<file path="config.mk">
export PLATFORM = ihp-sg13g2
export DESIGN_NAME = vector_sequencer
export DESIGN_NICKNAME = d
export VERILOG_FILES = /design/src/rtl/vg_pkg.sv /design/src/rtl/vg_draw_timer.sv /design/src/rtl/vector_sequencer.sv
export SDC_FILE = /design/constraint.sdc
export NUM_CORES = 1
export LEC_CHECK = 0
export BUFFER_PORTS_ARGS = -buffer_cell sg13g2_buf_2
export CORE_MARGIN = 20
export CORE_UTILIZATION = 40
export DETAILED_ROUTE_END_ITERATION = 6
export HOLD_SLACK_MARGIN = 0.1
export PLACE_DENSITY = 0.65
export SYNTH_ARGS = -nofsm -noshare
export SYNTH_HDL_FRONTEND = slang
export SYNTH_SLANG_ARGS = --single-unit
</file>
<file path="constraint.sdc">
create_clock -name clk -period 1.15 [get_ports clk]
set_input_delay 0.23 -clock clk [delete_from_list [all_inputs] [get_ports clk]]
set_output_delay 0.23 -clock clk [all_outputs]
set_load 0.005 [all_outputs]
</file>
<file path="src/rtl/vg_pkg.sv">
// Shared definitions for the vector generator: opcodes, sequencer states,
// command field layout and the rate-multiplier sweep length.
package vg_pkg;

   localparam int VG_BRM_PERIOD = 64;
   localparam int VG_LEN_W      = 12;

   localparam logic [1:0] VG_OP_NOP  = 2'b00;
   localparam logic [1:0] VG_OP_LOAD = 2'b01;
   localparam logic [1:0] VG_OP_DRAW = 2'b10;
   localparam logic [1:0] VG_OP_HALT = 2'b11;

   // cmd_data layout: [39:38] op, [37] beam_en, [36] rsvd, [35:24] x, [23:12] y, [11:0] len
   localparam int CMD_W    = 40;
   localparam int OP_HI    = 39;
   localparam int OP_LO    = 38;
   localparam int BEAM_BIT = 37;
   localparam int RSVD_BIT = 36;
   localparam int X_HI     = 35;
   localparam int X_LO     = 24;
   localparam int Y_HI     = 23;
   localparam int Y_LO     = 12;
   localparam int LEN_LO   = 0;

   typedef enum logic [2:0] {
      VG_IDLE,
      VG_LOAD,
      VG_SETUP,
      VG_DRAW,
      VG_END,
      VG_HALTED
   } vg_state_t;

endpackage

</file>
<file path="src/rtl/vg_draw_timer.sv">
// Loadable down-counter that times a DRAW; zero_o flags the final cycle.
module vg_draw_timer #(
   parameter int TIMER_W = 18
) (
   input  logic               clk,
   input  logic               reset,
   input  logic               load_i,
   input  logic               en_i,
   input  logic [TIMER_W-1:0] load_val_i,
   output logic               zero_o
);

   logic [TIMER_W-1:0] count_q, count_d;

   always_comb begin
      count_d = count_q;
      if (load_i) begin
         count_d = load_val_i;
      end else if (en_i && (count_q != '0)) begin
         count_d = count_q - TIMER_W'(1);
      end
   end

   always_ff @(posedge clk or negedge reset) begin
      if (!reset) begin
         count_q <= '0;
      end else begin
         count_q <= count_d;
      end
   end

   assign zero_o = (count_q == '0);

endmodule

</file>
<file path="src/rtl/vector_sequencer.sv">
// Command-side sequencer for the X/Y position counters: turns LOAD/DRAW/HALT
// commands into dv_x/dv_y, go, haltstrobe and timer0 with registered outputs.
module vector_sequencer
   import vg_pkg::*;
#(
   parameter int BRM_PERIOD = VG_BRM_PERIOD,
   parameter int LEN_W      = VG_LEN_W
) (
   input  logic             clk,
   input  logic             reset,
   input  logic             cmd_valid,
   output logic             cmd_ready,
   input  logic [CMD_W-1:0] cmd_data,
   input  logic             abort,
   input  logic             restart,
   output logic [11:0]      dv_x,
   output logic [11:0]      dv_y,
   output logic             go,
   output logic             haltstrobe,
   output logic             timer0,
   output logic             beam_on,
   output logic             busy
);

   localparam int TIMER_W = LEN_W + $clog2(BRM_PERIOD);

   vg_state_t          state_q, state_d;
   logic               cmd_ready_q, go_q, haltstrobe_q, timer0_q, beam_on_q, busy_q;
   logic [11:0]        dv_x_q, dv_y_q;
   logic               beam_en_q;
   logic [LEN_W-1:0]   len_q;
   logic [1:0]         op;
   logic               accept;
   logic               timer_zero;
   logic [TIMER_W-1:0] timer_load_val;
   logic               unused_rsvd;

   assign op          = cmd_data[OP_HI:OP_LO];
   assign accept      = cmd_valid && cmd_ready_q;
   assign unused_rsvd = cmd_data[RSVD_BIT];

   // Loaded with one less than the period count so that zero marks the last DRAW cycle.
   assign timer_load_val = TIMER_W'(len_q) * TIMER_W'(BRM_PERIOD) - TIMER_W'(1);

   vg_draw_timer #(
      .TIMER_W (TIMER_W)
   ) u_draw_timer (
      .clk        (clk),
      .reset      (reset),
      .load_i     (state_q == VG_SETUP),
      .en_i       (state_q == VG_DRAW),
      .load_val_i (timer_load_val),
      .zero_o     (timer_zero)
   );

   always_comb begin
      state_d = state_q;
      case (state_q)
         VG_IDLE: begin
            if (accept) begin
               case (op)
                  VG_OP_LOAD: state_d = VG_LOAD;
                  VG_OP_DRAW: state_d = VG_SETUP;
                  VG_OP_HALT: state_d = VG_HALTED;
                  default:    state_d = VG_IDLE;
               endcase
            end
         end
         VG_LOAD:   state_d = VG_IDLE;
         VG_SETUP:  state_d = (abort || (len_q == '0)) ? VG_END : VG_DRAW;
         VG_DRAW:   state_d = (abort || timer_zero) ? VG_END : VG_DRAW;
         VG_END:    state_d = VG_IDLE;
         VG_HALTED: state_d = restart ? VG_IDLE : VG_HALTED;
         default:   state_d = VG_IDLE;
      endcase
   end

   // Outputs are decoded from the next state so they line up with state_q.
   always_ff @(posedge clk or negedge reset) begin
      if (!reset) begin
         state_q      <= VG_IDLE;
         cmd_ready_q  <= 1'b0;
         go_q         <= 1'b0;
         haltstrobe_q <= 1'b0;
         timer0_q     <= 1'b0;
         beam_on_q    <= 1'b0;
         busy_q       <= 1'b0;
         dv_x_q       <= '0;
         dv_y_q       <= '0;
         beam_en_q    <= 1'b0;
         len_q        <= '0;
      end else begin
         state_q      <= state_d;
         cmd_ready_q  <= (state_d == VG_IDLE);
         busy_q       <= (state_d != VG_IDLE);
         go_q         <= (state_d == VG_DRAW);
         timer0_q     <= (state_d == VG_DRAW);
         beam_on_q    <= (state_d == VG_DRAW) && beam_en_q;
         haltstrobe_q <= (state_d == VG_LOAD);
         if (accept && ((op == VG_OP_LOAD) || (op == VG_OP_DRAW))) begin
            dv_x_q    <= cmd_data[X_HI:X_LO];
            dv_y_q    <= cmd_data[Y_HI:Y_LO];
            beam_en_q <= cmd_data[BEAM_BIT];
            len_q     <= cmd_data[LEN_LO +: LEN_W];
         end
      end
   end

   assign cmd_ready  = cmd_ready_q;
   assign dv_x       = dv_x_q;
   assign dv_y       = dv_y_q;
   assign go         = go_q;
   assign haltstrobe = haltstrobe_q;
   assign timer0     = timer0_q;
   assign beam_on    = beam_on_q;
   assign busy       = busy_q;

endmodule
</file>
After elaboration in Yosys (flattened, before gate mapping). Cells that the tools add are included.

Add/subtract/negate cells: 2. Multiplexer cells: 8. Reduce and logical (&&, ||, !) cells: 14. Equality and inequality tests: 8.

Operator list (number): $mux W18 (2); $sub A18 B1 Y18 const B (2); $logic_not A18 Y1 (1); $reduce_bool A18 Y1 (1); $logic_not A12 Y1 (1); $mux W3 (4); $pmux W3 S4 (1); $eq A3 B2 Y1 const B (3); $pmux W3 S3 (1); $logic_not A3 Y1 (2); $eq A2 B2 Y1 const B (2); $logic_and A1 B1 Y1 (4); $eq A3 B1 Y1 const B (1); $eq A3 B3 Y1 const B (1); $logic_or A1 B1 Y1 (3); $reduce_bool A3 Y1 (1); $eq A2 B1 Y1 const B (1); $reduce_bool A2 Y1 (1).

Bits in registers: 63. Bits of input ports: 45. Word-level logic and storage cells: 43. Output and inout bits: 30.

Depth between registers and ports, before layout. Gate-level depths: netlist (run 1).

Depth in word-level cells: 6. Gate-level depth with buffers: 7. Gate-level depth less buffers: 5.

By module. Synthesis (run 1) repeated with hierarchy kept, for this count alone.

Cell total of the unflattened synthesis: 270. Area, all modules: 5499.1 um^2.

Modules (own cells, without submodules): vector_sequencer (sequential area each 2204.5 um^2, instances 1, area an instance 3610.6 um^2, cells each 150); vg_draw_timer (sequential area each 881.8 um^2, instances 1, area an instance 1888.5 um^2, cells each 120).

Worst setup path before layout (run 1). No wires, ideal clock.

Path kind: register to register. Start point: register state_q[1]. End point: register u_draw_timer.count_q[16]. Library setup time: 0.122 ns. Arrival: 1.115 ns. Cell stages (with the launch flop): 8. Period minus slack after synthesis: 1.236 ns. Path buffers: 2. Setup slack: -0.086 ns. Data required time: 1.028 ns. Path through: dfrbpq_1 buf_8 nand3b_1 or4_1 buf_4 nor4_2 mux2_1 mux2_1.

Word-level cells in the longest chain between the ends: 3. Elaborated cells on any way between the ends: 5. Classes of those cells: 2 x eq/ne; 1 x mux; 2 x reduce/logical.

Ends and longest elaborated chain: from (decl) (RTL line vector_sequencer.sv:27) `vg_state_t state_q, state_d;`; from (signal assigned) (RTL line vector_sequencer.sv:93) `state_q <= state_d;`; $eq A3 B2 Y1 (RTL line vector_sequencer.sv:51) `.en_i (state_q == VG_DRAW),`; $logic_and A1 B1 Y1 (RTL line vg_draw_timer.sv:19) `end else if (en_i && (count_q != '0)) begin`; $reduce_bool A2 Y1 (no line); to (signal assigned) (RTL line vg_draw_timer.sv:28) `count_q <= count_d;`; to (decl) (RTL line vg_draw_timer.sv:13) `logic [TIMER_W-1:0] count_q, count_d;`.

Several ways; a longest one is shown, not always the timed one. A chain may end at the register's enable or synchronous reset.

Worst setup path after layout (run 1).
Start point: register u_draw_timer.count_q[4]. End point: register cmd_ready_q, in the netlist cmd_ready.

Word-level cells in the longest chain between the ends: 5.

Ends and longest elaborated chain: $logic_not A18 Y1 (RTL line vg_draw_timer.sv:32) `assign zero_o = (count_q == '0);`; $logic_or A1 B1 Y1 (RTL line vector_sequencer.sv:71) `VG_DRAW: state_d = (abort || timer_zero) ? VG_END : VG_DRAW;`; $mux W3 (RTL line vector_sequencer.sv:71); $pmux W3 S4 (RTL line vector_sequencer.sv:58) `case (state_q)`; $logic_not A3 Y1 (RTL line vector_sequencer.sv:94) `cmd_ready_q <= (state_d == VG_IDLE);`; to (signal assigned) (RTL line vector_sequencer.sv:94); to (decl) (RTL line vector_sequencer.sv:28) `logic cmd_ready_q, go_q, haltstrobe_q, timer0_q, beam_on_q, busy_q;`.

No other way between the ends.

==> flow_metrics.tcl, run 1 <==
set metrics [dict create \
    outcome "finished with violations" \
    violations "max-fanout violations, negative setup slack" \
    whs_endpoint "state_q[1]$_DFF_PN0_" \
    finalPower_uw 8525 \
    wl_metal2_microns 5849 \
    die_w_microns 155.3 \
    muxShareOfSynthArea 0.1331 \
    syn_area_per_cell_sq_um 21.79 \
    ir_drop_uv 12940 \
    synthXorXnorAreaFrac 0.03277 \
    drv_slew 0 \
    clk_pin_slew_ns 0.03 \
    worstSkewPairLatency_ns 0.33 \
    whs_path_depth 3 \
    yosysTopAreaCell "dfrbpq_1" \
    seq_area_sq_um 3088 \
    via_count 2366 \
    cts_tree "built" \
    area_delta_synth_final_pct 43.99 \
    worst_r2r_endpoint "cmd_ready$_DFF_PN0_" \
    finalCritPeriodShare 1.079 \
    crit_slowest_cell "or4_2" \
    drt_wl_total_microns 10570 \
    critPathMaxFanout 5 \
    worstPathCellList "or4_2 -> buf_1 -> nor4_2 -> a21o_2 -> a21oi_2 -> nor4_1" \
    dp_cells 380 \
    cts_max_level 4 \
    synth_area_sq_um 5316 \
    fin_ws_ns -0.09090 \
    cts_buffers 17 \
    grt_pass1_vias 2597 \
    cts_buffer_depth 2 \
    fp.dieH_microns 155.3 \
    max_freq_mhz 805.9 \
    grt_pass1_wl_microns 16360 \
    synth.most_common_cell "dfrbpq_1" \
    synthFlopType "dfrbpq_1" \
    drc 0 \
    cpPeakStageDelay_ns 0.26 \
    clock-sinks 63 \
    antenna_found_initial 0 \
    row_count 29 \
    synth-simple-area-share 0.1526 \
    relSlewSlack 0.9230 \
    rsz0062_at_grt "yes" \
    multi_input_area_sq_um 2170 \
    numPortBuffers 73 \
    wl_per_cell_microns 23.97 \
    synthCells 244 \
    dp_hpwl_microns 7702 \
    wl_metal4_microns 45 \
    gp_congestion 0.5577 \
    fin_cells 441 \
    path_class "flip-flop to flip-flop" \
    hold_viol_final 0 \
    ys_top_cells_by_area "dfrbpq_1 (58%), mux2_1 (13%), xnor2_1 (2.5%)" \
    grt_use_total 0.06139 \
    well_tap_count 0 \
    ioPinCount 75 \
    cp-end-kind "flip-flop" \
    diodes 0 \
    path_delay_family "simple AND/OR/NAND/NOR gates" \
    ant_nets 0 \
    fanout_violations 1 \
    r2r_cells 6 \
    start_kind "flip-flop" \
    dieArea_sq_um 24110 \
    worstMarginPinSlew_ns 0.1931 \
    wl_metal3_microns 4675 \
    drtIter0Drc 58 \
    synth_compound_gate_area_share 0.07370 \
    yosysUniqueCellTypes 33 \
    period_minus_slack_ns 1.241 \
    grt_max_degree 17 \
    r2r_start "u_draw_timer.count_q[4]$_DFFE_PN0P_" \
    yosys_register_bits 63 \
    crit_required_ns 1.33 \
    power_density_nw_per_um2 1114 \
    start_util 0.4227 \
    ys_top_cells_by_count "dfrbpq_1 (63), mux2_1 (39), o21ai_1 (14)" \
    r2r_slack_ns -0.09 \
    fillCellCount 628 \
    drt-pass1-iter-count 4 \
    yosysWarnings 1 \
    nNetsFinal 487 \
    worst-path-buf-inv 1 \
    gr-total-overflow 0 \
    skew_ns 0.003476 \
    synth_nets 289 \
    synth_top_area_share 0.5806 \
    max_cap_viol_count 0 \
    worstPathArrival_ns 1.43 \
    cts_root_buffer "buf_4" \
    setup_violations 18 \
    worstHoldStart "cmd_data[38]" \
    coreArea_sq_um 12580 \
    leakagePower_uw 0.3707 \
    hold_class "input port to flip-flop" \
    synth_comb_area_leader "simple AND/OR/NAND/NOR gates" \
    viasPerCell 5.365 \
    drive_above_1_share 0.3039 \
    seq_area_frac_synth 0.5806 \
]
==> cell families (layout without fill, tap and decap cells) <==
kind of cell              count (synthesis)  in the layout
and+or+nand+nor                          77             77
DFF                                      63             63
muxes                                    39             39
xor gates and xnor gates                 12             12
AOI/OAI and AO/OA                        37             37
buffers and inverters                    16            213
==> metrics by stage <==
stage	utilization	area [sq um]	hold WS, ns	worst slack, ns	TNS (ns)
2_1_floorplan	-	5322	0.2541	-0.08638	-0.08783
3_3_place_gp	0.5174	6506	0.2680	-0.05084	-0.2674
3_5_place_dp	0.5174	6506	0.2686	-0.07996	-0.4867
4_1_cts	0.6009	7557	0.1843	-0.07219	-0.4344
5_1_grt	0.6087	7655	0.1921	-0.1320	-2.024
6_report	0.6087	7655	0.2053	-0.09090	-0.8274
==> how the worst max path moves through the flow <==
stage                                              startpoint                                    to  slack (ns)  cells after the start
after floorplan                          state_q[1]$_DFF_PN0_  u_draw_timer.count_q[16]$_DFFE_PN0P_       -0.09                      7
after global placement    u_draw_timer.count_q[3]$_DFFE_PN0P_  u_draw_timer.count_q[12]$_DFFE_PN0P_       -0.05                      6
after detailed placement  u_draw_timer.count_q[4]$_DFFE_PN0P_  u_draw_timer.count_q[12]$_DFFE_PN0P_       -0.08                      6
after CTS                 u_draw_timer.count_q[4]$_DFFE_PN0P_  u_draw_timer.count_q[13]$_DFFE_PN0P_       -0.07                      6
after global routing      u_draw_timer.count_q[4]$_DFFE_PN0P_                   cmd_ready$_DFF_PN0_       -0.13                      6
final                     u_draw_timer.count_q[4]$_DFFE_PN0P_                   cmd_ready$_DFF_PN0_       -0.09                      6
==> power breakdown <==
| group | switching, uW | internal, uW |
|---|---|---|
| registers | 311 | 4320 |
| clock network | 585 | 1050 |
| logic | 973 | 1290 |
==> worst reg2reg max path: cells and delay by family, from the launching register on <==
family | cells | stage delay (ns)
buf+inv | 1 | 0.09
flops | 1 | 0.18
compound gates | 2 | 0.26
simple gates | 3 | 0.57
==> cell usage in the layout, fill, tap and decap left out, types with 8 or more instances in the layout <==
cell	synthesis	routed
buf_2	0	85
dfrbpq_1	63	62
buf_1	7	59
mux2_1	39	39
dlygate4sd3_1	0	38
buf_8	1	20
o21ai_1	14	14
nor2_1	13	10
xnor2_1	9	9
nor3_1	11	8
==> timing repair <==
action	4_1_cts	5_1_grt
gates cloned	0	0
hold endpoints to repair	38	0
endpoints found under the setup margin	15	23
setup buffers	0	5
hold buffers	38	0
gates resized for setup	5	13
pin swaps	2	6
==> metal layers <==
layer	share of wire	up-vias	track usage
Metal4	0.0043	0	0
Metal1	-	1336	-
Metal5	0	-	0
Metal2	0.55	1018	0.1512
Metal3	0.44	12	0.1003
==> registers in the layout, summed over array words and instances, names as in the netlist <==
register and flops:
beam_en_q 1, beam_on 1, timer0 1, len_q 12, cmd_ready 1, dv_x 12, u_draw_timer.count_q 18, haltstrobe 1
state_q 3, busy 1, dv_y 12
==> final cells by class <==
| type | count | share of cell area |
|---|---|---|
| timing repair buffer | 190 | 0.2576 |
| clock buffer | 17 | 0.05120 |
| inverter | 5 | 0.003555 |
| multi-input combinational | 165 | 0.2835 |
| clock inverter | 1 | 0.0007111 |
| sequential | 63 | 0.4034 |
Note: power is estimated with default switching activity, not from simulation.
==> run 2: changes to the inputs <==
--- a/constraint.sdc
+++ b/constraint.sdc
@@ -3,2 +3,2 @@
 set_output_delay 0.23 -clock clk [all_outputs]
-set_load 0.005 [all_outputs]
+set_load 0.1 [all_outputs]
==> run 2 against run 1 <==
Effect of this change: the run still ends with max-fanout violations, negative setup slack unresolved; clock power rose by 12%; die area did not move; setup slack improved by 0.021 ns; cell count rose by 3.9%; register-to-register slack improved by 0.02 ns; clock skew rose by 0.00072 ns; global-route usage rose by 0.34 points; hold slack got worse by 0.078 ns; largest power group unchanged.
==> flow_metrics.tcl, run 2 (synthesized netlist as in run 1, its figures left out) <==
set metrics [dict create \
    path_class "flip-flop to flip-flop" \
    largest_reg_flops 18 \
    finalCritPeriodShare 1.061 \
    r2r_start "u_draw_timer.count_q[3]$_DFFE_PN0P_" \
    clock-sinks 63 \
    cts_buffer_depth 2 \
    drive_above_1_share 0.3013 \
    mostFrequentLayoutCells "buf_2 (85), buf_1 (73), dfrbpq_1 (62), mux2_1 (39), dlygate4sd3_1 (38)" \
    gr-total-overflow 0 \
    area_delta_synth_final_pct 47.20 \
    r2r_slack_ns -0.07 \
    coreArea_sq_um 12580 \
    fp.dieH_microns 155.3 \
    numPortBuffers 73 \
    grt_pass1_vias 2626 \
    max_freq_mhz 819.9 \
    well_tap_count 0 \
    fin_ws_ns -0.06967 \
    wl_metal2_microns 6288 \
    grt_pass1_wl_microns 17210 \
    cts_root_buffer "buf_4" \
    worst_r2r_endpoint "u_draw_timer.count_q[16]$_DFFE_PN0P_" \
    gp_congestion 0.5574 \
    layout_commonest_cell "buf_2" \
    worstMarginPinSlew_ns 0.2553 \
    wl_per_cell_microns 24.50 \
    hold_viol_final 0 \
    relSlewSlack 0.8982 \
    drt-pass1-iter-count 4 \
    cts_tree "built" \
    via_count 2509 \
    diodes 0 \
    leakagePower_uw 0.3644 \
    hold_class "input port to asynchronous set/reset pin" \
    finalPower_uw 10440 \
    dieArea_sq_um 24110 \
    placed_area_sq_um 6575 \
    wl_metal3_microns 4817 \
    rsz0062_at_grt "yes" \
    r2r_cells 5 \
    setup_violations 14 \
    pre_cts_ws_ns -0.09635 \
    largest_register "u_draw_timer.count_q" \
    drt_wl_total_microns 11220 \
    drv_slew 0 \
    crit_required_ns 1.37 \
    cp-end-kind "flip-flop" \
    critPathMaxFanout 3 \
    cts_buffers 17 \
    final.setup.tns_ns -0.4892 \
    max_cap_viol_count 0 \
    antenna_found_initial 0 \
    ant_nets 0 \
    dp_hpwl_microns 7871 \
    outcome "finished with violations" \
    cts_max_level 4 \
    start_util 0.4227 \
    grt_use_total 0.06476 \
    start_kind "flip-flop" \
    ioPinCount 75 \
    drtIter0Drc 92 \
    fanout_violations 1 \
    period_minus_slack_ns 1.220 \
    row_count 29 \
    clk_pin_slew_ns 0.03 \
    viasPerCell 5.478 \
    nNetsFinal 490 \
    ir_drop_uv 11270 \
    drc 0 \
    worstSkewPairLatency_ns 0.33 \
    postLayoutCellArea_sq_um 7826 \
    die_w_microns 155.3 \
    violations "max-fanout violations, negative setup slack" \
    power_density_nw_per_um2 1333 \
    wl_metal4_microns 113 \
    skew_ns 0.004194 \
    worstPathArrival_ns 1.43 \
    grt_max_degree 17 \
]
## run 2: worst max-delay path by stage
stage	start	cells past startpoint	slack, ns	end
2_1_floorplan	state_q[1]$_DFF_PN0_	7	-0.09	u_draw_timer.count_q[16]$_DFFE_PN0P_
3_3_place_gp	u_draw_timer.count_q[3]$_DFFE_PN0P_	6	-0.05	u_draw_timer.count_q[12]$_DFFE_PN0P_
3_5_place_dp	cmd_valid	7	-0.1	dv_x[3]$_DFFE_PN0P_
4_1_cts	u_draw_timer.count_q[3]$_DFFE_PN0P_	5	-0.07	u_draw_timer.count_q[16]$_DFFE_PN0P_
5_1_grt	len_q[3]$_DFFE_PN0P_	7	-0.13	cmd_ready$_DFF_PN0_
6_report	u_draw_timer.count_q[3]$_DFFE_PN0P_	5	-0.07	u_draw_timer.count_q[16]$_DFFE_PN0P_
## run 2: worst max-delay path: stages, from the launching register on
cell	delay [ns]
dfrbpq_1	0.18
or4_2	0.27
or4_1	0.20
nor4_2	0.15
mux2_1	0.20
mux2_1	0.11
## run 2: layer usage
metal / track usage / vias to the layer above / part of all wire
Metal5: 0 / - / 0
Metal4: 0 / 0 / 0.010
Metal3: 0.09898 / 31 / 0.43
Metal2: 0.1685 / 1119 / 0.56
Metal1: - / 1359 / -
## run 2: final cells by class
type,instances,area (sq um)
Clock inverter,1,5.443
Sequential cell,63,3088
Clock buffer,31,493.5
Inverter,5,27.22
Multi-Input combinational cell,165,2177
Timing Repair Buffer,193,2034
Fill cell,611,4750
## run 2: what timing repair did
item	CTS	global route
setup endpoints to repair	18	32
hold buffers	38	0
pin swaps	3	14
hold endpoints to repair	38	0
setup buffers	3	2
resized for setup	7	12
## run 2: where the power goes
group          total (uW)  switching, uW  internal [uW]
clock                1830            643           1190
sequential           4650            324           4320
combinational        3960           2630           1330
## run 2: metrics by stage
step           instances    util  hold slack [ns]
3_5_place_dp         385  0.5229           0.2705
5_1_grt              458  0.6223           0.1030
6_report             458  0.6223           0.1274
3_3_place_gp         383  0.5217           0.2678
2_1_floorplan        244       -           0.2541
4_1_cts              458  0.6172           0.1246
==> run 3: changes to the inputs <==
- REMOVE_ABC_BUFFERS: unset -> 1
==> run 3 against run 2 <==
Effect of this change: the run still ends with max-fanout violations, negative setup slack unresolved; critical path depth rose by 2; count of clock-buffer cells in the layout shrank 14; routed wire length fell by 5.0%; power down 2.0%; cell count grew 0.44%; register-to-register slack barely moved; hold slack better by 0.090 ns; combinational power about the same; flip-flop and latch count stayed put.
==> flow_metrics.tcl, run 3 (synthesized netlist as in run 1, its figures left out) <==
set metrics [dict create \
    wl_per_cell_microns 23.16 \
    worstPathCellList "or4_2 -> buf_1 -> nor4_2 -> a21o_2 -> a21oi_2 -> buf_1 -> nor3_2" \
    gr-total-overflow 0 \
    grt_use_total 0.06176 \
    wl_metal3_microns 4830 \
    drive_above_1_share 0.3022 \
    finalCritPeriodShare 1.072 \
    leakagePower_uw 0.3588 \
    worstPathArrival_ns 1.43 \
    nNetsFinal 506 \
    relSlewSlack 0.9101 \
    ant_nets 0 \
    drt-pass1-iter-count 4 \
    violations "max-fanout violations, negative setup slack" \
    skew_ns 0.003373 \
    setup_violations 22 \
    grt_max_degree 17 \
    ioPinCount 75 \
    crit_required_ns 1.35 \
    cp-end-kind "flip-flop" \
    grt_pass1_wl_microns 16520 \
    fin_ws_ns -0.08325 \
    max_cap_viol_count 0 \
    dp_hpwl_microns 7845 \
    cts_buffers 17 \
    coreArea_sq_um 12580 \
    critPathMaxFanout 5 \
    outcome "finished with violations" \
    antenna_found_initial 0 \
    die_w_microns 155.3 \
    largest_register "u_draw_timer.count_q" \
    path_delay_family "simple AND/OR/NAND/NOR gates" \
    cts_buffer_depth 2 \
    clk_pin_slew_ns 0.03 \
    worstSkewPairLatency_ns 0.32 \
    period_minus_slack_ns 1.233 \
    start_util 0.4227 \
    hold_viol_final 0 \
    drv_slew 0 \
    area_delta_synth_final_pct 47.75 \
    fillCellCount 633 \
    r2r_start "u_draw_timer.count_q[3]$_DFFE_PN0P_" \
    row_count 29 \
    worstMarginPinSlew_ns 0.2255 \
    diodes 0 \
    wl_metal4_microns 194 \
    rsz0062_at_grt "yes" \
    dieArea_sq_um 24110 \
    holdWs_ns 0.2176 \
    well_tap_count 0 \
    grt_pass1_vias 2607 \
    cts_max_level 4 \
    fanout_violations 1 \
    postLayoutCellArea_sq_um 7855 \
    cts_root_buffer "buf_4" \
    largest_reg_flops 18 \
    viasPerCell 5.393 \
    multi_input_area_sq_um 2192 \
    layout_commonest_cell "buf_2" \
    max_freq_mhz 810.9 \
    path_class "flip-flop to flip-flop" \
    numPortBuffers 73 \
    worst_r2r_endpoint "haltstrobe$_DFF_PN0_" \
    placed_area_sq_um 6601 \
    worst-path-buf-inv 2 \
    cts_tree "built" \
    drt_wl_total_microns 10650 \
    hold_class "input port to asynchronous set/reset pin" \
    clock-sinks 63 \
    cp_common_cell "buf_1" \
    start_kind "flip-flop" \
    fp.dieH_microns 155.3 \
    power_density_nw_per_um2 1301 \
    r2r_slack_ns -0.08 \
    drc 0 \
    mostFrequentLayoutCells "buf_2 (87), buf_1 (76), dfrbpq_1 (62), mux2_1 (39), dlygate4sd3_1 (38)" \
    via_count 2481 \
    cpPeakStageDelay_ns 0.26 \
    drtIter0Drc 86 \
    r2r_cells 7 \
    seq_area_sq_um 3088 \
    gp_congestion 0.5631 \
    wl_metal2_microns 5602 \
    ir_drop_uv 17830 \
    crit_slowest_cell "or4_2" \
]
==> run 3: worst max-delay path by stage <==
stage                                                   start                              endpoint  slack, ns  cells past startpoint
after floorplan                           cmd_ready$_DFF_PN0_                   dv_x[0]$_DFFE_PN0P_      -0.51                      3
after global placement    u_draw_timer.count_q[3]$_DFFE_PN0P_  u_draw_timer.count_q[16]$_DFFE_PN0P_      -0.07                      5
after detailed placement  u_draw_timer.count_q[3]$_DFFE_PN0P_  u_draw_timer.count_q[16]$_DFFE_PN0P_      -0.07                      5
after CTS                 u_draw_timer.count_q[4]$_DFFE_PN0P_  u_draw_timer.count_q[16]$_DFFE_PN0P_      -0.11                      5
after global routing      u_draw_timer.count_q[3]$_DFFE_PN0P_                  haltstrobe$_DFF_PN0_      -0.15                      7
final                     u_draw_timer.count_q[3]$_DFFE_PN0P_                  haltstrobe$_DFF_PN0_      -0.08                      7
==> run 3: timing repair <==
action,CTS,global route
pin swaps,8,20
endpoints found under the hold margin,38,0
resized for setup,11,14
gates cloned,0,0
setup endpoints to repair,16,22
setup buffers,2,12
hold buffers,38,0
==> run 3: stage by stage <==
stage	utilization	setup WS [ns]	power (uW)	setup TNS (ns)	instances
3_3_place_gp	0.5249	-0.07394	8401	-0.3889	392
5_1_grt	0.6246	-0.1506	10660	-2.516	460
2_1_floorplan	-	-0.5077	7372	-19.21	233
6_report	0.6246	-0.08325	10220	-0.9577	460
4_1_cts	0.6123	-0.1060	10230	-0.5134	450
3_5_place_dp	0.5249	-0.07427	8474	-0.3904	392
==> run 3: report_power, final <==
group          switching, uW  internal [uW]  total [uW]
combinational           2640           1330        3970
sequential               318           4320        4640
clock                    565           1050        1610
total                   3520           6700       10200
==> run 3: area by class of cell <==
type / instances / area share
Sequential cell: 63 / 0.3932
Inverter: 5 / 0.003465
Multi-Input combinational cell: 165 / 0.2790
Clock inverter: 1 / 0.0006930
Clock buffer: 17 / 0.04990
Timing Repair Buffer: 209 / 0.2737
==> run 3: worst reg2reg max path, stage delays in order, from the launching register on <==
cell	delay, ns
dfrbpq_2	0.18
or4_2	0.26
buf_1	0.09
nor4_2	0.14
a21o_2	0.17
a21oi_2	0.09
buf_1	0.09
nor3_2	0.08
==> run 3: per-layer routing <==
layer / global-route usage / vias up / part of all wire
Metal5: 0 / - / 0.0024
Metal4: 0 / 4 / 0.018
Metal3: 0.1034 / 32 / 0.45
Metal2: 0.1489 / 1071 / 0.53
Metal1: - / 1374 / -
